This design was run with a modified .lib file in place of the original IHP SG13G2 PDK's. Gate delays, capacitances and power were changed (see the excerpt below), so these are not the results of the original IHP SG13G2. The PDK's .lef, .gds and wire RC files are unchanged.

[src/rtl/cpu_branch_unit.sv]
// Execute-stage branch resolver for RV32I conditional branches, JAL and JALR.
// It drives the compare ALU's signedness select and uses the ALU's eq/lt
// results to decide taken/not-taken. It computes the redirect target and the
// link value (pc+4). The result goes into a one-entry valid/ready output stage
// that feeds writeback.
//
// Ports:
//   clk_i, rst_i           clock (rising edge), async active-high reset
//   in_valid_i/in_ready_o  upstream handshake
//   op_i                   0=none, 1=cond branch, 2=JAL, 3=JALR
//   funct3_i               branch condition encoding
//   pc_i, imm_i, rs1_i     operands for target and link arithmetic
//   compare_unsigned_o     to ALU: unsigned compare select (combinational)
//   compare_eq_i/_lt_i     from ALU: compare results
//   flush_i                kill held result, block acceptance
//   out_valid_o/ready_i    downstream handshake
//   taken_o, link_o        registered result
//   redirect_o             one-cycle fetch redirect pulse
//   redirect_pc_o          redirect target
//   misaligned_o           taken target with bit1 set (redirect suppressed)
//   illegal_o              conditional branch with funct3 010/011
module cpu_branch_unit #(
  parameter logic [31:0] RESET_PC_LINK = 32'h0000_0000
) (
  input  logic        clk_i,
  input  logic        rst_i,
  input  logic        in_valid_i,
  output logic        in_ready_o,
  input  logic [1:0]  op_i,
  input  logic [2:0]  funct3_i,
  input  logic [31:0] pc_i,
  input  logic [31:0] imm_i,
  input  logic [31:0] rs1_i,
  output logic        compare_unsigned_o,
  input  logic        compare_eq_i,
  input  logic        compare_lt_i,
  input  logic        flush_i,
  output logic        out_valid_o,
  input  logic        out_ready_i,
  output logic        taken_o,
  output logic [31:0] link_o,
  output logic        redirect_o,
  output logic [31:0] redirect_pc_o,
  output logic        misaligned_o,
  output logic        illegal_o
);

  localparam int unsigned XLEN = 32;

  localparam logic [1:0] OP_NONE   = 2'd0;
  localparam logic [1:0] OP_BRANCH = 2'd1;
  localparam logic [1:0] OP_JAL    = 2'd2;
  localparam logic [1:0] OP_JALR   = 2'd3;

  logic            accept;
  logic            cond_taken;
  logic            cond_illegal;
  logic            raw_taken;
  logic            dec_illegal;
  logic            dec_misaligned;
  logic            final_taken;
  logic [XLEN-1:0] target;
  logic [XLEN-1:0] link;

  // funct3[1] selects unsigned compare (BLTU/BGEU); it does not depend on op or valid
  assign compare_unsigned_o = funct3_i[1];

  assign in_ready_o = !flush_i && (!out_valid_o || out_ready_i);
  assign accept     = in_valid_i && in_ready_o;

  // Conditional branch decode from the ALU compare results
  always_comb begin
    cond_taken   = 1'b0;
    cond_illegal = 1'b0;
    case (funct3_i)
      3'b000:          cond_taken = compare_eq_i;
      3'b001:          cond_taken = !compare_eq_i;
      3'b100, 3'b110:  cond_taken = compare_lt_i;
      3'b101, 3'b111:  cond_taken = !compare_lt_i;
      default:         cond_illegal = 1'b1;
    endcase
  end

  // Op decode, target and link arithmetic (mod 2^32)
  always_comb begin
    raw_taken   = 1'b0;
    dec_illegal = 1'b0;
    target      = pc_i + imm_i;
    link        = pc_i + XLEN'(4);
    case (op_i)
      OP_NONE: raw_taken = 1'b0;
      OP_BRANCH: begin
        raw_taken   = cond_taken;
        dec_illegal = cond_illegal;
      end
      OP_JAL:  raw_taken = 1'b1;
      OP_JALR: begin
        raw_taken = 1'b1;
        target    = (rs1_i + imm_i) & ~XLEN'(1);
      end
      default: raw_taken = 1'b0;
    endcase
  end

  // A taken transfer to a halfword-only aligned target becomes an exception.
  // Target bit1 on a not-taken branch does not matter.
  assign dec_misaligned = raw_taken && target[1];
  assign final_taken    = raw_taken && !target[1];

  // One-entry output stage. The redirect pulse fires only on the cycle after
  // an accept. A held result never re-asserts it.
  always_ff @(posedge clk_i or posedge rst_i) begin
    if (rst_i) begin
      out_valid_o   <= 1'b0;
      taken_o       <= 1'b0;
      link_o        <= RESET_PC_LINK;
      redirect_o    <= 1'b0;
      redirect_pc_o <= RESET_PC_LINK;
      misaligned_o  <= 1'b0;
      illegal_o     <= 1'b0;
    end else begin
      redirect_o <= accept && final_taken;
      if (flush_i) begin
        out_valid_o <= 1'b0;
      end else if (accept) begin
        out_valid_o   <= 1'b1;
        taken_o       <= final_taken;
        link_o        <= link;
        redirect_pc_o <= target;
        misaligned_o  <= dec_misaligned;
        illegal_o     <= dec_illegal;
      end else if (out_ready_i) begin
        out_valid_o <= 1'b0;
      end
    end
  end

endmodule

[config.mk]
export PLATFORM = ihp-sg13g2
export DESIGN_NAME = cpu_branch_unit
export DESIGN_NICKNAME = d
export VERILOG_FILES = /design/src/rtl/cpu_branch_unit.sv
export SDC_FILE = /design/constraint.sdc
export NUM_CORES = 1
export LEC_CHECK = 0
export ABC_AREA = 1
export CAP_MARGIN = 20
export CORE_ASPECT_RATIO = 1.4
export CORE_UTILIZATION = 48
export CTS_CLUSTER_DIAMETER = 60
export DETAILED_ROUTE_END_ITERATION = 10
export DONT_BUFFER_PORTS = 1
export LIB_FILES = /design/modified/sg13g2_stdcell_typ_1p20V_25C.lib
export PLACE_DENSITY_LB_ADDON = 0.2
export SLEW_MARGIN = 40
export SYNTH_ARGS = -nofsm -noshare
export SYNTH_HDL_FRONTEND = slang
export SYNTH_SLANG_ARGS = --single-unit
[constraint.sdc]
create_clock -name clk_i -period 6.35 [get_ports clk_i]
set_clock_uncertainty 0.2 [all_clocks]
set_input_delay 0.635 -clock clk_i [delete_from_list [all_inputs] [get_ports clk_i]]
set_output_delay 0.635 -clock clk_i [all_outputs]
set_load 0.1 [all_outputs]
[ihp-sg13g2_excerpts/config.mk]
# Excerpt of ihp-sg13g2/config.mk
# A value set with ?= is a default, which the design's own settings replace.
export DONT_USE_CELLS += \
sg13g2_lgcp_1 \
sg13g2_sighold \
sg13g2_slgcp_1 \
sg13g2_dfrbp_2
export MIN_ROUTING_LAYER    ?= Metal2
export MAX_ROUTING_LAYER    ?= Metal5
[ihp-sg13g2_excerpts/tech.lef]
# Excerpt of ihp-sg13g2/lef/sg13g2_tech.lef
LAYER Metal1
  TYPE ROUTING ;
  DIRECTION HORIZONTAL ;
  PITCH 0.42 ;
  WIDTH 0.16 ;
END Metal1
LAYER Metal2
  TYPE ROUTING ;
  DIRECTION VERTICAL ;
  PITCH 0.48 ;
  WIDTH 0.20 ;
END Metal2
LAYER Metal3
  TYPE ROUTING ;
  DIRECTION HORIZONTAL ;
  PITCH 0.42 ;
  WIDTH 0.20 ;
END Metal3
LAYER Metal4
  TYPE ROUTING ;
  DIRECTION VERTICAL ;
  PITCH 0.48 ;
  WIDTH 0.20 ;
END Metal4
LAYER Metal5
  TYPE ROUTING ;
  DIRECTION HORIZONTAL ;
  PITCH 0.42 ;
  WIDTH 0.20 ;
END Metal5
# Excerpt of ihp-sg13g2/lef/sg13g2_stdcell.lef
SITE CoreSite
  CLASS CORE ;
  SIZE 0.48 BY 3.78 ;
END CoreSite
[ihp-sg13g2_excerpts/setRC.tcl]
# Excerpt of ihp-sg13g2/setRC.tcl
# kohm/um and pF/um, for estimates until the routed wires are extracted.
set_layer_rc -layer Metal2 -resistance 2.53519E-03 -capacitance 1.69121E-04
set_layer_rc -layer Metal3 -resistance 1.54329E-03 -capacitance 1.82832E-04
set_layer_rc -layer Metal4 -resistance 6.31424E-04 -capacitance 1.66454E-04
set_layer_rc -layer Metal5 -resistance 6.84051E-04 -capacitance 8.57431E-05
set_wire_rc -signal -resistance 2.07259E-03 -capacitance 1.73072E-04
set_wire_rc -clock -resistance 2.48603E-03 -capacitance 1.44812E-04
[ihp-sg13g2_excerpts/modified/cells.lib]
/* modified .lib (not the original values) */
/* Excerpt of the modified library that the flow read. It holds, for a selection of cell families,
   the type with the most instances after synthesis of run 1. Some cells of the worst setup path
   after synthesis of run 1 are included. Some of that path's arcs have their delay table, with only
   the index points near the path's slews and loads. Of an arc's conditions, only those that set its
   delay on the path are kept. The other tables are samples, cut to their first index points. Other
   cells, attributes and tables are omitted. */
/* /design/modified/sg13g2_stdcell_typ_1p20V_25C.lib (modified) */
library (sg13g2_stdcell_typ_1p20V_25C) {
  delay_model : table_lookup;
  capacitive_load_unit (1,pf);
  leakage_power_unit : "1pW";
  time_unit : "1ns";
  voltage_unit : "1V";
  nom_voltage : 1.2;
  power_lut_template (POWER_7x7ds1) {
    variable_1 : input_transition_time;
    variable_2 : total_output_net_capacitance;
  }
  lu_table_template (TIMING_DELAY_7x7ds1) {
    variable_1 : input_net_transition;
    variable_2 : total_output_net_capacitance;
  }
  power_lut_template (passive_POWER_7x1ds1) {
    variable_1 : input_transition_time;
  }
  cell (sg13g2_a21oi_1) {
    area : 9.072;
    cell_leakage_power : 282.758;
    pin (Y) {
      direction : "output";
      function : "!((A1*A2)+B1)";
      timing () {
        related_pin : "A1";
        timing_sense : negative_unate;
        timing_type : combinational;
        cell_rise (TIMING_DELAY_7x7ds1) {
          index_1 ("0.0186, 0.0966");
          index_2 ("0.001, 0.0234, 0.039");
          values ( \
            "0.050663, 0.192999, 0.290235", \
            "0.0784596, 0.228055, 0.325749" \
          );
        }
      }
    }
    pin (A1) {
      direction : "input";
      capacitance : 0.00262211;
    }
    pin (A2) {
      direction : "input";
      capacitance : 0.00265306;
    }
    pin (B1) {
      direction : "input";
      capacitance : 0.00250411;
    }
  }
  cell (sg13g2_and2_1) {
    area : 9.072;
    cell_leakage_power : 342.649;
    pin (X) {
      direction : "output";
      function : "(A*B)";
      timing () {
        related_pin : "A";
        timing_sense : positive_unate;
        timing_type : combinational;
        cell_rise (TIMING_DELAY_7x7ds1) {
          index_1 ("0.0186, 0.0966");
          index_2 ("0.001, 0.0234, 0.039");
          values ( \
            "0.0616567, 0.125626, 0.16627", \
            "0.0915931, 0.156468, 0.197041" \
          );
        }
      }
    }
    pin (A) {
      direction : "input";
      capacitance : 0.00289852;
    }
    pin (B) {
      direction : "input";
      capacitance : 0.00289118;
    }
  }
  cell (sg13g2_buf_1) {
    area : 7.2576;
    cell_leakage_power : 252.626;
    pin (X) {
      direction : "output";
      function : "A";
    }
    pin (A) {
      direction : "input";
      capacitance : 0.002535;
    }
  }
  cell (sg13g2_buf_8) {
    area : 23.5872;
    pin (X) {
      direction : "output";
      function : "A";
      timing () {
        related_pin : "A";
        timing_sense : positive_unate;
        timing_type : combinational;
        cell_rise (TIMING_DELAY_7x7ds1) {
          index_1 ("0.0186, 0.0966, 0.174");
          index_2 ("0.001, 0.1872");
          values ( \
            "0.0838056, 0.193066", \
            "0.140518, 0.251543", \
            "0.177414, 0.291384" \
          );
        }
      }
    }
    pin (A) {
      direction : "input";
      capacitance : 0.00959367;
    }
  }
  cell (sg13g2_dfrbpq_1) {
    area : 48.9888;
    cell_leakage_power : 1403.92;
    pin (Q) {
      direction : "output";
      function : "IQ";
      timing () {
        related_pin : "CLK";
        timing_sense : non_unate;
        timing_type : rising_edge;
        cell_rise (TIMING_DELAY_7x7ds1) {
          index_1 ("0.0186, 0.0966, 0.174");
          index_2 ("0.001, 0.0234");
          values ( \
            "0.135991, 0.192754", \
            "0.168678, 0.225941", \
            "0.19101, 0.248168" \
          );
        }
      }
    }
    pin (CLK) {
      direction : "input";
      capacitance : 0.00312974;
      internal_power () {
        rise_power (passive_POWER_7x1ds1) {
          index_1 ("0.0186, 0.0966, 0.174");
          values ( \
            "0.00762229, 0.00735574, 0.00737396" \
          );
        }
      }
    }
    pin (D) {
      direction : "input";
      capacitance : 0.00160417;
    }
    pin (RESET_B) {
      direction : "input";
      capacitance : 0.00574793;
    }
    ff (IQ,IQN) {
      clear : "RESET_B'";
      clocked_on : "CLK";
      next_state : "D";
    }
  }
  cell (sg13g2_inv_1) {
    area : 5.4432;
    cell_leakage_power : 97.655;
    pin (Y) {
      direction : "output";
      function : "!(A)";
      timing () {
        related_pin : "A";
        timing_sense : negative_unate;
        timing_type : combinational;
        cell_rise (TIMING_DELAY_7x7ds1) {
          index_1 ("0.0186, 0.0966");
          index_2 ("0.001, 0.0234, 0.039");
          values ( \
            "0.0197421, 0.081501, 0.123012", \
            "0.0382401, 0.122284, 0.165448" \
          );
        }
      }
      internal_power () {
        related_pin : "A";
        rise_power (POWER_7x7ds1) {
          index_1 ("0.0186, 0.0966");
          index_2 ("0.001, 0.0234, 0.039");
          values ( \
            "0.00168539, 0.00216731, 0.00216068", \
            "0.00168489, 0.00189904, 0.00198414" \
          );
        }
      }
    }
    pin (A) {
      direction : "input";
      capacitance : 0.00301082;
    }
  }
  cell (sg13g2_nand2_1) {
    area : 7.2576;
    cell_leakage_power : 191.74;
    pin (Y) {
      direction : "output";
      function : "!(A*B)";
      internal_power () {
        related_pin : "B";
        rise_power (POWER_7x7ds1) {
          index_1 ("0.0186, 0.0966, 0.174");
          index_2 ("0.001, 0.0234");
          values ( \
            "0.0015537, 0.00167122", \
            "0.00143219, 0.00156279", \
            "0.00152486, 0.00151367" \
          );
        }
      }
    }
    pin (A) {
      direction : "input";
      capacitance : 0.00343426;
    }
    pin (B) {
      direction : "input";
      capacitance : 0.00354396;
    }
  }
  cell (sg13g2_nand2_2) {
    area : 10.8864;
    pin (Y) {
      direction : "output";
      function : "!(A*B)";
      timing () {
        related_pin : "A";
        timing_sense : negative_unate;
        timing_type : combinational;
        cell_fall (TIMING_DELAY_7x7ds1) {
          index_1 ("0.0186, 0.0966, 0.174");
          index_2 ("0.001, 0.0468, 0.078");
          values ( \
            "0.0233176, 0.107929, 0.163787", \
            "0.0408779, 0.142703, 0.19924", \
            "0.0507859, 0.172908, 0.232914" \
          );
        }
      }
    }
    pin (A) {
      direction : "input";
      capacitance : 0.00665403;
    }
    pin (B) {
      direction : "input";
      capacitance : 0.00679862;
    }
  }
  cell (sg13g2_nand3_1) {
    area : 9.072;
    pin (Y) {
      direction : "output";
      function : "!(A*B*C)";
      timing () {
        related_pin : "A";
        timing_sense : negative_unate;
        timing_type : combinational;
        cell_fall (TIMING_DELAY_7x7ds1) {
          index_1 ("0.0186, 0.0966");
          index_2 ("0.001, 0.0234");
          values ( \
            "0.0369009, 0.151404", \
            "0.0583133, 0.182348" \
          );
        }
      }
    }
    pin (A) {
      direction : "input";
      capacitance : 0.00342693;
    }
    pin (B) {
      direction : "input";
      capacitance : 0.00358129;
    }
    pin (C) {
      direction : "input";
      capacitance : 0.00354521;
    }
  }
  cell (sg13g2_nor2_2) {
    area : 10.8864;
    cell_leakage_power : 233.864;
    pin (Y) {
      direction : "output";
      function : "!(A+B)";
      timing () {
        related_pin : "B";
        timing_sense : negative_unate;
        timing_type : combinational;
        cell_rise (TIMING_DELAY_7x7ds1) {
          index_1 ("0.0186, 0.0966, 0.174");
          index_2 ("0.001, 0.0234");
          values ( \
            "0.0382049, 0.12216", \
            "0.0634494, 0.163888", \
            "0.0764396, 0.198784" \
          );
        }
      }
    }
    pin (A) {
      direction : "input";
      capacitance : 0.00667382;
    }
    pin (B) {
      direction : "input";
      capacitance : 0.00644497;
    }
  }
  cell (sg13g2_o21ai_1) {
    area : 9.072;
    cell_leakage_power : 253.28;
    pin (Y) {
      direction : "output";
      function : "!((A1+A2)*B1)";
      timing () {
        related_pin : "A2";
        timing_sense : negative_unate;
        timing_type : combinational;
        cell_rise (TIMING_DELAY_7x7ds1) {
          index_1 ("0.0186, 0.0966");
          index_2 ("0.001, 0.0234, 0.039");
          values ( \
            "0.0836318, 0.309401, 0.462942", \
            "0.125693, 0.360349, 0.514394" \
          );
        }
      }
    }
    pin (A1) {
      direction : "input";
      capacitance : 0.00330412;
    }
    pin (A2) {
      direction : "input";
      capacitance : 0.00327379;
    }
    pin (B1) {
      direction : "input";
      capacitance : 0.00314544;
    }
  }
  cell (sg13g2_or2_1) {
    area : 9.072;
    cell_leakage_power : 282.642;
    pin (X) {
      direction : "output";
      function : "(A+B)";
      timing () {
        related_pin : "A";
        timing_sense : positive_unate;
        timing_type : combinational;
        cell_rise (TIMING_DELAY_7x7ds1) {
          index_1 ("0.0186, 0.0966, 0.174");
          index_2 ("0.001, 0.0234");
          values ( \
            "0.0772224, 0.167607", \
            "0.128137, 0.219238", \
            "0.160971, 0.253264" \
          );
        }
      }
    }
    pin (A) {
      direction : "input";
      capacitance : 0.00254281;
    }
    pin (B) {
      direction : "input";
      capacitance : 0.00236603;
    }
  }
  cell (sg13g2_xnor2_1) {
    area : 14.5152;
    cell_leakage_power : 317.47;
    pin (Y) {
      direction : "output";
      function : "!(A^B)";
    }
    pin (A) {
      direction : "input";
      capacitance : 0.00500339;
    }
    pin (B) {
      direction : "input";
      capacitance : 0.0045286;
    }
  }
  cell (sg13g2_xor2_1) {
    area : 14.5152;
    pin (X) {
      direction : "output";
      function : "(A^B)";
      timing () {
        related_pin : "B";
        timing_sense : positive_unate;
        timing_type : combinational;
        when : "!A";
        cell_fall (TIMING_DELAY_7x7ds1) {
          index_1 ("0.0186, 0.0966");
          index_2 ("0.001, 0.0234");
          values ( \
            "0.102015, 0.178764", \
            "0.141344, 0.219913" \
          );
        }
      }
    }
    pin (A) {
      direction : "input";
      capacitance : 0.00511329;
    }
    pin (B) {
      direction : "input";
      capacitance : 0.00457069;
    }
  }
}
# results with the modified .lib
; ---- Word level (Yosys, flattened, before mapping)
; Index checks and enable logic that the tools add are counted.
[word_totals]
regBits = 69
word_cells = 46
inputBits = 108
out_inout_bits = 71
[classes]
add_sub_neg = 3
n_eq_ne = 8
n_mux = 8
n_reduce_logical = 19
bitwise_logic = 1
[ops]
columns = operator, count
row1 = adder 32 bit, 2
row2 = "adder 32 x 3 -> 32 bit, second input constant", 1
row3 = 2-to-1 mux 32 bit, 1
row4 = "equality test 3 bit, second input constant", 4
row5 = OR reduction 2 bit, 3
row6 = OR reduction 6 bit, 1
row7 = logical AND 1 bit, 5
row8 = zero test 1 bit, 5
row9 = 2-to-1 mux 1 bit, 5
row10 = "equality test 2 bit, second input constant", 2
row11 = case mux 1 bit (4 select lines), 1
row12 = "equality test 3 x 1 -> 1 bit, second input constant", 1
row13 = zero test 3 bit, 1
row14 = case mux 1 bit (3 select lines), 1
row15 = nonzero test 3 bit, 1
row16 = "equality test 2 x 1 -> 1 bit, second input constant", 1
row17 = zero test 2 bit, 1
row18 = AND reduction 2 bit, 1
row19 = logical OR 1 bit, 1
row20 = inverter 1 bit, 1

; ---- Longest topological paths before layout
; Gate-level depths: netlist of run 1.
[logic_depth]
ltp_word = 6
depth_mapped = 38
depth_no_buf = 38

; ---- Worst setup path before layout of run 1
; No wires, ideal clock.
[synth_timing]
kind = input -> register
from = input port pc_i[2]
to = register link_o[31]
slack_ns = 2.979
required_ns = 6.028
setup_ns = 0.122
arrival_time_ns = 3.048
path_stages = 22
path_buffers = 1
path_cell_list = buf_8 > nand3_1 > nor2_2 > nand3_1 > nor2_2 > nand3_1 > nor2_2 > nand3_1 > nor2_2 > nand3_1 > nor2_2 > nand3_1 > nor2_2 > nand3_1 > nor2_2 > nand3_1 > nor2_2 > nand3_1 > nor2_2 > nand2_2 > xor2_1 > o21ai_1
[synth_between]
elab_chain_len = 1
[synth_rtl]
columns = item, line
row1 = from (decl), 31  ; input logic [31:0] pc_i,
row2 = adder 32 x 3 -> 32 bit, 89  ; link = pc_i + XLEN'(4);
row3 = to (signal assigned), 128  ; link_o <= link;
row4 = to (decl), 41  ; output logic [31:0] link_o,
; Every way passes these cells.
; A chain may end at the register's enable or synchronous reset.

; ---- Worst setup path in the final report of run 1
[layout_timing]
from = register out_valid_o
to = register link_o[5]
[layout_between]
elab_chain_len = 5
[layout_rtl]
columns = item, line
row1 = from (decl), 38  ; output logic out_valid_o,
row2 = from (signal assigned), 114  ; out_valid_o <= 1'b0;
row3 = from (signal assigned), 124  ; out_valid_o <= 1'b0;
row4 = from (signal assigned), 126  ; out_valid_o <= 1'b1;
row5 = zero test 1 bit, 68  ; assign in_ready_o = !flush_i && (!out_valid_o || out_ready_i);
row6 = logical OR 1 bit, 68
row7 = logical AND 1 bit, 68
row8 = via in_ready_o, 28  ; output logic in_ready_o,
row9 = logical AND 1 bit, 69  ; assign accept = in_valid_i && in_ready_o;
row10 = AND reduction 2 bit (no line), --
; The timed path passes the listed nets, and every way through them passes these cells.

; ---- The excerpt's cells in the synthesized netlist of run 1
[synth_cell_usage]
columns = cell, count, area_um2
row1 = nand2_1, 326, 2366.0
row2 = inv_1, 231, 1257.4
row3 = nand3_1, 108, 979.8
row4 = o21ai_1, 70, 635.0
row5 = dfrbpq_1, 69, 3380.2
row6 = a21oi_1, 56, 508.0
row7 = buf_1, 22, 159.7
row8 = nor2_2, 9, 98.0
row9 = xnor2_1, 3, 43.5
row10 = xor2_1, 3, 43.5
row11 = buf_8, 1, 23.6
row12 = nand2_2, 1, 10.9
row13 = and2_1, 1, 9.1
row14 = or2_1, 1, 9.1
row15 = types not in the excerpt (5), 124, 1373.5
row16 = all cells, 1025, 10897.3

; ---- Cell delays on the worst setup path before layout of run 1
; No wires, ideal clock.
[synth_path_start]
kind = input -> register
input_arrival_ns = 0.6350
[synth_path_arcs]
columns = cell, pins, edge_in_out, input_slew_ns, output_load_pF, cell_delay_ns
row1 = buf_8, A to X, rise to rise, 0.0000, 0.0216, 0.0823
row2 = nand3_1, A to Y, rise to fall, 0.0351, 0.0097, 0.0865
row3 = nor2_2, B to Y, fall to rise, 0.0877, 0.0100, 0.1003
row4 = nand3_1, A to Y, rise to fall, 0.0860, 0.0131, 0.1218
row5 = nor2_2, B to Y, fall to rise, 0.1148, 0.0100, 0.1090
row6 = nand3_1, A to Y, rise to fall, 0.0916, 0.0131, 0.1237
row7 = nor2_2, B to Y, fall to rise, 0.1153, 0.0100, 0.1092
row8 = nand3_1, A to Y, rise to fall, 0.0917, 0.0131, 0.1237
row9 = nor2_2, B to Y, fall to rise, 0.1153, 0.0100, 0.1092
row10 = nand3_1, A to Y, rise to fall, 0.0917, 0.0131, 0.1237
row11 = nor2_2, B to Y, fall to rise, 0.1153, 0.0100, 0.1092
row12 = nand3_1, A to Y, rise to fall, 0.0917, 0.0131, 0.1237
row13 = nor2_2, B to Y, fall to rise, 0.1153, 0.0100, 0.1092
row14 = nand3_1, A to Y, rise to fall, 0.0917, 0.0131, 0.1237
row15 = nor2_2, B to Y, fall to rise, 0.1153, 0.0100, 0.1092
row16 = nand3_1, A to Y, rise to fall, 0.0917, 0.0131, 0.1237
row17 = nor2_2, B to Y, fall to rise, 0.1153, 0.0100, 0.1092
row18 = nand3_1, A to Y, rise to fall, 0.0917, 0.0131, 0.1237
row19 = nor2_2, B to Y, fall to rise, 0.1153, 0.0098, 0.1083
row20 = nand2_2, A to Y, rise to fall, 0.0909, 0.0079, 0.0547
row21 = xor2_1, B to X, fall to fall, 0.0407, 0.0031, 0.1204
row22 = o21ai_1, A2 to Y, fall to rise, 0.0545, 0.0016, 0.1091
[synth_capture]
arrival_time_ns = 3.0484
required_ns = 6.0276
slack_ns = 2.9792

# results with the modified .lib
==> metrics.md, run 1 <==
| Metric | Value |
|---|---|
| Standard-cell rows | 46 |
| Global-route wire length before repair | 36700 um |
| Number of inserted filler cells in the final layout | 1391 |
| WL/cell | 22.4 um |
| Net count after synthesis | 1133 |
| Type of element capturing the critical path | flip-flop |
| Post-cts repair resize count | 0 |
| Critical Path Start Type | flip-flop |
| Hold endpoint | link_o[2] |
| Relative slew slack | 0.611 |
| Number of clock buffers inserted by TritonCTS | 17 |
| Tightest Pin Transition | 976 ps |
| RR Endpoint | link_o[5] |
| Worst min-delay path category | primary input to flip-flop |
| Number of max-cap violations | 0 |
| Origin of the critical flop-to-flop path | out_valid_o |
| Detailed placement HPWL | 20600 um |
| Placeable core region | 22000 um2 |
| Initial antenna violation count | 0 |
| Number of global-route vias before repair | 5771 |
| I/O pin total | 179 |
| Fin crit share | 0.543 |
| Number of diodes | 0 |
| Final hold slack | 48.2 ps |
| Area overhead of the layout relative to synthesis | 8.43% |
| Pins Over Slew Limit | 0 |
| Cell count after synthesis | 1025 |
| DRC violations left | 0 |
| VDD IR-drop max | 1570 uV |
| Final sum of negative setup slack | 0 ps |
| Placement Cell Area | 11000 um2 |
| Antenna-violating nets left | 0 |
| Time the worst path needs with I/O delays and setup | 3450 ps |
| Power Dens Cells | 119 nW/um2 |
| Nets | 1168 |
| Maximum fanout count along the critical path | 8 |
| Maximum root-to-sink buffer count | 2 |
| Critical path class | flip-flop to flip-flop |
| RePlAce Congestion | 0.547 |
| DIE WIDTH | 162 um |
| Clock edge transition at the registers on the reported setup and hold paths | 50 ps |
| Violations in the final reports | max-fanout violations |
| Die Y | 213 um |
| Die Outline Area | 34600 um2 |
| Leading area contributor after synthesis | sg13g2_dfrbpq_1 |
| Summed instance area of the synthesized netlist | 10900 um2 |
| Overflow left after global routing | 0 |
| Port buffer count | 0 |
| Post-route design area | 11800 um2 |
| Finished Core Util | 0.536 |
| Number of max-fanout violations in the final report | 1 |
| Worst reg2reg path depth | 8 |
| CTS tree | built |
| Post-CTS Setup Bufs | 0 |
| Run status | finished, violations left |
| Effective utilization at floorplan | 0.495 |
| Metal4 wire length | 621 um |
| Critical path required time | 6520 ps |
| Setup repair after global routing missed its margin | false |
| Clock Root Buffer | sg13g2_buf_8 |
| Synth Warn # | 1 |
| P_leak | 1190 nW |
| Synth area leaders | sg13g2_dfrbpq_1, sg13g2_nand2_1, sg13g2_inv_1 |
| 1st-iter DRT viols | 342 |
| Setup-violating endpoint count in the final report | 0 |
| Upper clock frequency limit | 290 MHz |
| Clock latency of the later-clocked register in the worst-skew pair | 490 ps |
| Worst setup slack for register-to-register paths | 2900 ps |
| Flip-flop and latch count after synthesis | 69 |
| Worst min-delay path startpoint | pc_i[2] |
| Post-detailed-routing wire length | 24000 um |
| Seq/Total Area, Yosys | 0.310 |
| Vias per inst | 5.68 |
| First-pass iteration count of the detailed router | 5 |
| Area share of the largest cell type after synthesis | 0.310 |
| Number of vias after detailed routing | 6077 |
| Routed wl Metal3 | 10400 um |
| Layout cell share with drive strength beyond 1 | 0.0253 |
| Combined global-route utilization of all metal layers | 0.0923 |
| CP Data Arrival Time | 3620 ps |
| Number of H-tree branching levels | 4 |
| Well-Tap Cells | 0 |
| Number of instances on the worst hold path | 1 |
| Clock Sink Count | 69 |
| Count of distinct cell types in the synthesized netlist | 19 |
| Pin count of the biggest net entering global routing | 17 |
| Final count of hold timing violations | 0 |
| Average cell area after synthesis | 10.6 um2 |
| Wire length on Metal2 | 12900 um |
metrics by stage:
stage / cells / worst slack (ps) / total power [mW]
finish: 1069 / 2900 / 1.41
global route: 1069 / 2700 / 1.47
CTS: 1069 / 2860 / 1.42
detailed placement: 1040 / 2670 / 0.967
global placement: 1040 / 2720 / 0.964
floorplan: 1025 / 2980 / 0.909
what timing repair did:
action | 4_1_cts | 5_1_grt
endpoints found under the hold margin | 1 | 0
hold buffers | 1 | 0
endpoints found under the setup margin | 0 | 0
sequential cells by signal (all words and copies together), names as in the netlist:
register and flops:
redirect_pc_o 32, taken_o 1, illegal_o 1, redirect_o 1
out_valid_o 1, link_o 32, misaligned_o 1
cells by family (layout without fill, tap and decap cells):
kind of cell | Yosys count | after routing | share of synthesized area
buf+inv | 254 | 298 | 0.132
flops | 69 | 69 | 0.310
simple gates | 542 | 542 | 0.412
xor+xnor | 6 | 6 | 0.00799
compound gates | 154 | 154 | 0.138
synth_stat cells:
master           instances
sg13g2_buf_8             1
sg13g2_inv_1           231
sg13g2_a21oi_1          56
sg13g2_xnor2_1           3
sg13g2_o21ai_1          70
sg13g2_a21o_1           28
sg13g2_dfrbpq_1         69
sg13g2_nand2b_1         43
sg13g2_nand2_1         326
sg13g2_nand3_1         108
sg13g2_nand2_2           1
sg13g2_and2_1            1
sg13g2_xor2_1            3
sg13g2_nor2_2            9
sg13g2_or2_1             1
sg13g2_buf_1            22
sg13g2_nor2_1            8
sg13g2_nand3b_1         44
sg13g2_nand4_1           1
per-layer routing:
layer | global-route usage | part of all wire | up-vias
Metal5 | 0 | 0.00042 | -
Metal4 | 0 | 0.026 | 2
Metal3 | 0.140 | 0.43 | 107
Metal2 | 0.240 | 0.54 | 2661
Metal1 | - | - | 3307
critical path, cell delays in order (launching register included):
cell and delay [ps]:
sg13g2_dfrbpq_1 370, sg13g2_a21oi_1 850, sg13g2_nand2_1 470, sg13g2_inv_1 220
sg13g2_buf_1 300, sg13g2_buf_1 340, sg13g2_buf_1 370, sg13g2_nand3_1 100
sg13g2_o21ai_1 80
cell usage in the layout, fill, tap and decap left out, types with 3 or more instances in the layout:
cell type,n
sg13g2_nor2_1,8
sg13g2_buf_16,16
sg13g2_nor2_2,9
sg13g2_inv_1,242
sg13g2_o21ai_1,70
sg13g2_nand3_1,108
sg13g2_nand2b_1,43
sg13g2_dfrbpq_1,69
sg13g2_a21o_1,28
sg13g2_xnor2_1,3
sg13g2_nand2_1,326
sg13g2_buf_1,38
sg13g2_nand3b_1,44
sg13g2_xor2_1,3
sg13g2_a21oi_1,56
report_power, final:
part           switching (mW)  internal (mW)
Sequential              0.289          0.465
Combinational           0.129         0.0749
Clock                   0.175          0.272
worst max path at each step:
stage	start	endpoint	slack [ps]	cells after the start
final	out_valid_o	link_o[5]	2900	8
after global routing	out_valid_o	link_o[6]	2700	8
after CTS	out_valid_o	link_o[6]	2860	8
after detailed placement	pc_i[4]	link_o[31]	2670	21
after global placement	out_ready_i	link_o[6]	2720	9
after floorplan	pc_i[2]	link_o[31]	2980	22
layout make-up:
type,instances,area (um2),share of cell area
inverters,231,1260,0.106
multi-input cells,702,6080,0.514
clock inverters,11,59.9,0.00507
flip-flops and latches,69,3380,0.286
repair buffers,39,292,0.0247
clock buffers,17,749,0.0634
(Power assumes the default switching activity.)
==> run 2: changes to the inputs <==
--- a/config.mk
+++ b/config.mk
@@ -5,7 +5,7 @@
 export SDC_FILE = /design/constraint.sdc
 export NUM_CORES = 1
 export LEC_CHECK = 0
-export ABC_AREA = 1
+export ABC_AREA = 0
 export CAP_MARGIN = 20
 export CORE_ASPECT_RATIO = 1.4
 export CORE_UTILIZATION = 48
==> constraint.sdc (replaced) <==
create_clock -name clk_i -period 2.8 [get_ports clk_i]
set_clock_uncertainty 0.2 [all_clocks]
set_input_delay 0.28 -clock clk_i [delete_from_list [all_inputs] [get_ports clk_i]]
set_output_delay 0.28 -clock clk_i [all_outputs]
set_load 0.1 [all_outputs]
# results with the modified .lib
==> run 2 against run 1 <==
  * Worst setup slack got worse by 2800 ps
  * Critical path depth rose by 8
  * The flow finishes with violations (negative hold slack, max-fanout violations)
  * Sequential power rose by 140%
  * Critical path type is now primary input to flip-flop
  * First-iteration DRC count up 34%
==> metrics.md, run 2 <==
| Metric | Value |
|---|---|
| Run status | finished, violations left |
| Violations in the final reports | negative hold slack, max-fanout violations |
| Well-Tap Cells | 0 |
| Maximum root-to-sink buffer count | 2 |
| WL/cell | 27.8 um |
| Average cell area after synthesis | 12.9 um2 |
| Maximum fanout count along the critical path | 7 |
| Number of vias after detailed routing | 7211 |
| Critical path required time | 2980 ps |
| Number of max-cap violations | 0 |
| Metal2 Resource Use GR | 0.294 |
| # placed instances | 992 |
| DRC violations left | 0 |
| Highest-utilization routing layer at the global route stage | Metal2 |
| Pins Over Slew Limit | 0 |
| Pin count of the biggest net entering global routing | 17 |
| Setup-violating endpoint count in the final report | 0 |
| Critical Path Start Type | primary input |
| DIE WIDTH | 171 um |
| Area share of the largest cell type after synthesis | 0.274 |
| Overflow left after global routing | 0 |
| Final hold slack | -1.43 ps |
| Vias per inst | 6.38 |
| Time the worst path needs with I/O delays and setup | 2740 ps |
| Placeable core region | 25000 um2 |
| Layout cell share with drive strength beyond 1 | 0.0539 |
| Relative slew slack | 0.748 |
| Type of element capturing the critical path | flip-flop |
| Most common cell after layout, fill and taps aside | sg13g2_nand2_1 |
| Synth area leaders | sg13g2_dfrbpq_1, sg13g2_xnor2_1, sg13g2_o21ai_1 |
| Leading area contributor after synthesis | sg13g2_dfrbpq_1 |
| Synth Warn # | 1 |
| Worst min-delay path category | primary input to flip-flop |
| Combined global-route utilization of all metal layers | 0.110 |
| Clock Root Buffer | sg13g2_buf_8 |
| CP Data Arrival Time | 2910 ps |
| Number of clock buffers inserted by TritonCTS | 17 |
| CTS tree | built |
| Flip-flop and latch count after synthesis | 69 |
| RePlAce Congestion | 0.516 |
| Initial antenna violation count | 0 |
| Count of distinct cell types in the synthesized netlist | 36 |
| Detailed placement HPWL | 23000 um |
| Final count of hold timing violations | 1 |
| Most frequent cell after synthesis | sg13g2_nand2_1 |
| Seq/Total Area, Yosys | 0.274 |
| I/O pin total | 179 |
| Die Y | 225 um |
| Layout Cells excl Fill | 1131 |
| Nets | 1230 |
| First-pass iteration count of the detailed router | 5 |
| Fin crit share | 0.978 |
| Port buffer count | 0 |
| Setup repair after global routing missed its margin | true |
| Cell types with the highest counts after synthesis | sg13g2_nand2_1, sg13g2_o21ai_1, sg13g2_xnor2_1 |
| Tightest Pin Transition | 631 ps |
| Number of diodes | 0 |
| Upper clock frequency limit | 365 MHz |
| 1st-iter DRT viols | 459 |
| Commonest cells after routing, fill and taps aside | sg13g2_nand2_1, sg13g2_o21ai_1, sg13g2_buf_1 |
| Clock Sink Count | 69 |
| Summed instance area of the synthesized netlist | 12300 um2 |
| Cell count after synthesis | 954 |
| GR Layer Usage Metal4 | 0.00115 |
| Fraction of Metal3 tracks used by global routing | 0.158 |
| Clock edge transition at the registers on the reported setup and hold paths | 50 ps |
| Critical path class | primary input to flip-flop |
| P_leak | 1290 nW |
| Number of H-tree branching levels | 4 |
| VDD IR-drop max | 5720 uV |
| Largest registers in the final layout | link_o x32, redirect_pc_o x32 |
| Number of global-route vias before repair | 6883 |
| Standard-cell rows | 49 |
| Antenna-violating nets left | 0 |
| Post-detailed-routing wire length | 31400 um |
| Power Dens Cells | 237 nW/um2 |
| Leading register cell type out of synthesis | sg13g2_dfrbpq_1 |
| Number of max-fanout violations in the final report | 1 |
| Global-route wire length before repair | 48100 um |
| Die Outline Area | 38300 um2 |
| Clock latency of the later-clocked register in the worst-skew pair | 490 ps |
| Net count after synthesis | 1062 |
| Effective utilization at floorplan | 0.494 |
| Area overhead of the layout relative to synthesis | 21.4% |
| Tot Pwr | 3.56 mW |
## run 2: cell count changes after synthesis, sizes merged, moves of 31 or more
cell    before  now
xor2         3   35
o21ai       70  116
nor2        17   69
nand3b      44    2
inv        231   43
buf         23   85
a221oi       0   31
nand3      108   36
xnor2        3   80
nand2      327  134
nand2b      43    7
## run 2: repair_timing
action / CTS / global route
endpoints found under the hold margin: 74 / 1
setup buffers: 0 / 6
resized for setup: 0 / 11
hold buffers: 108 / 1
setup endpoints to repair: 0 / 12
## run 2: layout make-up
cell class | instances | area [um2]
multi-input combinational | 757 | 7800
fill | 1385 | 10000
timing repair buffer | 234 | 2750
clock buffer | 17 | 749
clock inverter | 11 | 59.9
sequential | 69 | 3380
inverter | 43 | 240
## run 2: routing by layer
layer	wire, um	vias up	share of wire
Metal5	0	-	0
Metal4	1560	0	0.050
Metal3	13000	228	0.41
Metal2	16900	3311	0.54
Metal1	-	3672	-
## run 2: cells by family (layout without fill, tap and decap cells)
logic type                Yosys count  count (layout)  synth area share
AOI/OAI and AO/OA                 248             248             0.206
xor gates and xnor gates          115             115             0.135
DFF                                69              69             0.274
muxes                               9               9            0.0132
buffers and inverters             128             305             0.101
and+or+nand+nor                   385             385             0.271
## run 2: final timing paths
kind	startpoint	to	slack [ps]	depth (start not counted)
worst max-delay path	rs1_i[8]	redirect_pc_o[23]	60	16
worst min-delay path	rs1_i[14]	redirect_pc_o[14]	-1	4
worst max register to register	out_valid_o	misaligned_o	150	8
worst min register to register	redirect_pc_o[26]	redirect_pc_o[26]	310	2
max in group asynchronous	rst_i	link_o[18]	1180	4
min in group asynchronous	rst_i	redirect_o	450	2
## run 2: critical path, cell delays in order
cell	delay, ps
sg13g2_a21o_1	110
sg13g2_a221oi_1	220
sg13g2_buf_1	210
sg13g2_o21ai_1	90
sg13g2_a221oi_1	240
sg13g2_or4_1	210
sg13g2_o21ai_1	140
sg13g2_o21ai_1	320
sg13g2_buf_2	250
sg13g2_a21o_1	170
sg13g2_buf_1	140
sg13g2_nand2_1	80
sg13g2_xnor2_1	100
sg13g2_a21oi_1	90
sg13g2_xnor2_1	150
sg13g2_o21ai_1	120
## run 2: through the flow
step,setup TNS [ps],utilization,cell area [um2],worst slack [ps],hold slack (ps)
detailed placement,-4680,0.494,12300,-533,146
finish,0,0.599,15000,63.0,-1.43
floorplan,-1540,-,12600,-269,137
global route,-1050,0.599,15000,-169,4.84
CTS,0,0.597,14900,8.34,1.02
global placement,-4250,0.494,12300,-507,142
## run 2: power by group
group	switching, mW	internal, mW
Clock	0.432	0.618
Sequential	0.724	1.07
Combinational	0.370	0.337
==> run 3: changes to the inputs <==
==> constraint.sdc (replaced) <==
create_clock -name clk_i -period 3.4 [get_ports clk_i]
set_clock_uncertainty 0.2 [all_clocks]
set_input_delay 0.34 -clock clk_i [delete_from_list [all_inputs] [get_ports clk_i]]
set_output_delay 0.34 -clock clk_i [all_outputs]
set_load 0.1 [all_outputs]
# results with the modified .lib
==> run 3 against run 2 <==
  * The run ends with max-fanout violations unresolved
  * Sequential cell count unchanged
  * Via count decreased by 5.0%
  * Worst setup slack improved by 20 ps
  * Global-route usage decreased by 0.61 points
  * Power decreased by 19%
  * Clock power decreased by 18%
==> metrics.md, run 3 (same netlist as run 2, synthesis figures left out) <==
| Metric | Value |
|---|---|
| Run status | finished, violations left |
| Violations in the final reports | max-fanout violations |
| Clk network pwr share | 0.298 |
| Number of inserted filler cells in the final layout | 1399 |
| Pins Over Slew Limit | 0 |
| Placeable core region | 25000 um2 |
| Global-route wire length before repair | 45400 um |
| Post-detailed-routing wire length | 29900 um |
| Number of clock buffers inserted by TritonCTS | 17 |
| Maximum root-to-sink buffer count | 2 |
| Area overhead of the layout relative to synthesis | 15.7% |
| Setup-violating endpoint count in the final report | 0 |
| Detailed placement HPWL | 22600 um |
| Tightest Pin Transition | 652 ps |
| Finished Core Util | 0.572 |
| Fin crit share | 0.976 |
| Number of diodes | 0 |
| 1st-iter DRT viols | 481 |
| Share of power burned in combinational logic | 0.186 |
| Antenna-violating nets left | 0 |
| CP Data Arrival Time | 3500 ps |
| Critical Path Start Type | primary input |
| Relative slew slack | 0.740 |
| Port buffer count | 0 |
| Upper clock frequency limit | 301 MHz |
| Die Outline Area | 38300 um2 |
| Effective utilization at floorplan | 0.494 |
| Die Y | 225 um |
| Layout cell share with drive strength beyond 1 | 0.0453 |
| Final hold slack | 7.11 ps |
| Power Dens Cells | 201 nW/um2 |
| RePlAce Congestion | 0.520 |
| Number of max-cap violations | 0 |
| Overflow left after global routing | 0 |
| Worst min-delay path category | primary input to flip-flop |
| Vias per inst | 6.47 |
| Initial antenna violation count | 0 |
| Power spent charging and discharging nets | 1.23 mW |
| Worst setup slack for register-to-register paths | 650 ps |
| Number of H-tree branching levels | 4 |
| Critical path required time | 3580 ps |
| Switch share | 0.428 |
| Largest registers in the final layout | link_o x32, redirect_pc_o x32 |
| Clock Sink Count | 69 |
| Standard-cell rows | 49 |
| First-pass iteration count of the detailed router | 4 |
| Type of element capturing the critical path | flip-flop |
| Time the worst path needs with I/O delays and setup | 3320 ps |
| DRC violations left | 0 |
| Clock latency of the later-clocked register in the worst-skew pair | 500 ps |
| Commonest cells after routing, fill and taps aside | sg13g2_nand2_1, sg13g2_o21ai_1, sg13g2_dlygate4sd3_1 |
| Maximum fanout count along the critical path | 4 |
| P_int | 1.65 mW |
| Critical path class | primary input to flip-flop |
| Well-Tap Cells | 0 |
| Number of vias after detailed routing | 6850 |
| Nets | 1158 |
| WL/cell | 28.2 um |
| DIE WIDTH | 171 um |
| Final count of hold timing violations | 0 |
| Most common cell after layout, fill and taps aside | sg13g2_nand2_1 |
| CTS tree | built |
| Pin count of the biggest net entering global routing | 17 |
| Clock edge transition at the registers on the reported setup and hold paths | 50 ps |
| P_leak | 1350 nW |
| Number of max-fanout violations in the final report | 1 |
| Combined global-route utilization of all metal layers | 0.104 |
| VDD IR-drop max | 7130 uV |
| Clock Root Buffer | sg13g2_buf_8 |
| I/O pin total | 179 |
| Number of global-route vias before repair | 6508 |
| Seq pwr share | 0.515 |
[run 3: worst paths after layout]
path	depth (start not counted)	from	to
worst max register to register	7	out_valid_o	taken_o
worst min-delay path	4	op_i[1]	redirect_pc_o[25]
max in group asynchronous	4	rst_i	link_o[24]
worst min register to register	2	redirect_pc_o[27]	redirect_pc_o[27]
worst max-delay path	13	pc_i[4]	link_o[26]
min in group asynchronous	2	rst_i	link_o[28]
[run 3: power groups by stage]
stage | combinational (mW) | clock, mW | sequential, mW
after floorplan | 0.429 | 0 | 1.46
after global placement | 0.453 | 0 | 1.50
after detailed placement | 0.459 | 0 | 1.50
after CTS | 0.529 | 0.874 | 1.49
after global routing | 0.599 | 0.908 | 1.50
final | 0.536 | 0.858 | 1.48
[run 3: critical path, stage by stage]
cell,delay (ps)
sg13g2_dlygate4sd3_1,610
sg13g2_and4_2,240
sg13g2_and4_1,230
sg13g2_and3_1,190
sg13g2_and2_1,140
sg13g2_and4_2,230
sg13g2_and4_1,200
sg13g2_and3_1,190
sg13g2_and4_1,220
sg13g2_nand2_1,70
sg13g2_xor2_1,130
sg13g2_dlygate4sd3_1,590
sg13g2_o21ai_1,120
[run 3: repair_timing]
action                                 4_1_cts  5_1_grt
setup endpoints to repair                    0        8
hold buffers                                96        2
setup buffers                                0       11
endpoints found under the hold margin       71        2
gates resized for setup                      0       19
[run 3: stage by stage]
| step | std cells | power [mW] | setup TNS [ps] | setup slack (ps) | area [um2] |
|---|---|---|---|---|---|
| floorplan | 954 | 1.89 | 0 | 232 | 12300 |
| global placement | 926 | 1.95 | 0 | 73.8 | 11700 |
| detailed placement | 926 | 1.96 | 0 | 37.4 | 11700 |
| CTS | 1050 | 2.89 | 0 | 40.9 | 14100 |
| global route | 1059 | 3.01 | -45.0 | -45.0 | 14300 |
| finish | 1059 | 2.88 | 0 | 82.6 | 14300 |
[run 3: layout make-up]
| class | count | area (um2) | area share |
|---|---|---|---|
| Timing Repair Buffer | 162 | 2050 | 0.144 |
| Sequential cell | 69 | 3380 | 0.237 |
| Clock inverter | 11 | 59.9 | 0.00419 |
| Multi-Input combinational cell | 757 | 7800 | 0.546 |
| Inverter | 43 | 238 | 0.0166 |
| Clock buffer | 17 | 749 | 0.0525 |
[run 3: layer usage]
metal,routed length (um),global-route usage
Metal5,0,0
Metal4,925,0
Metal3,12800,0.156
Metal2,16100,0.270
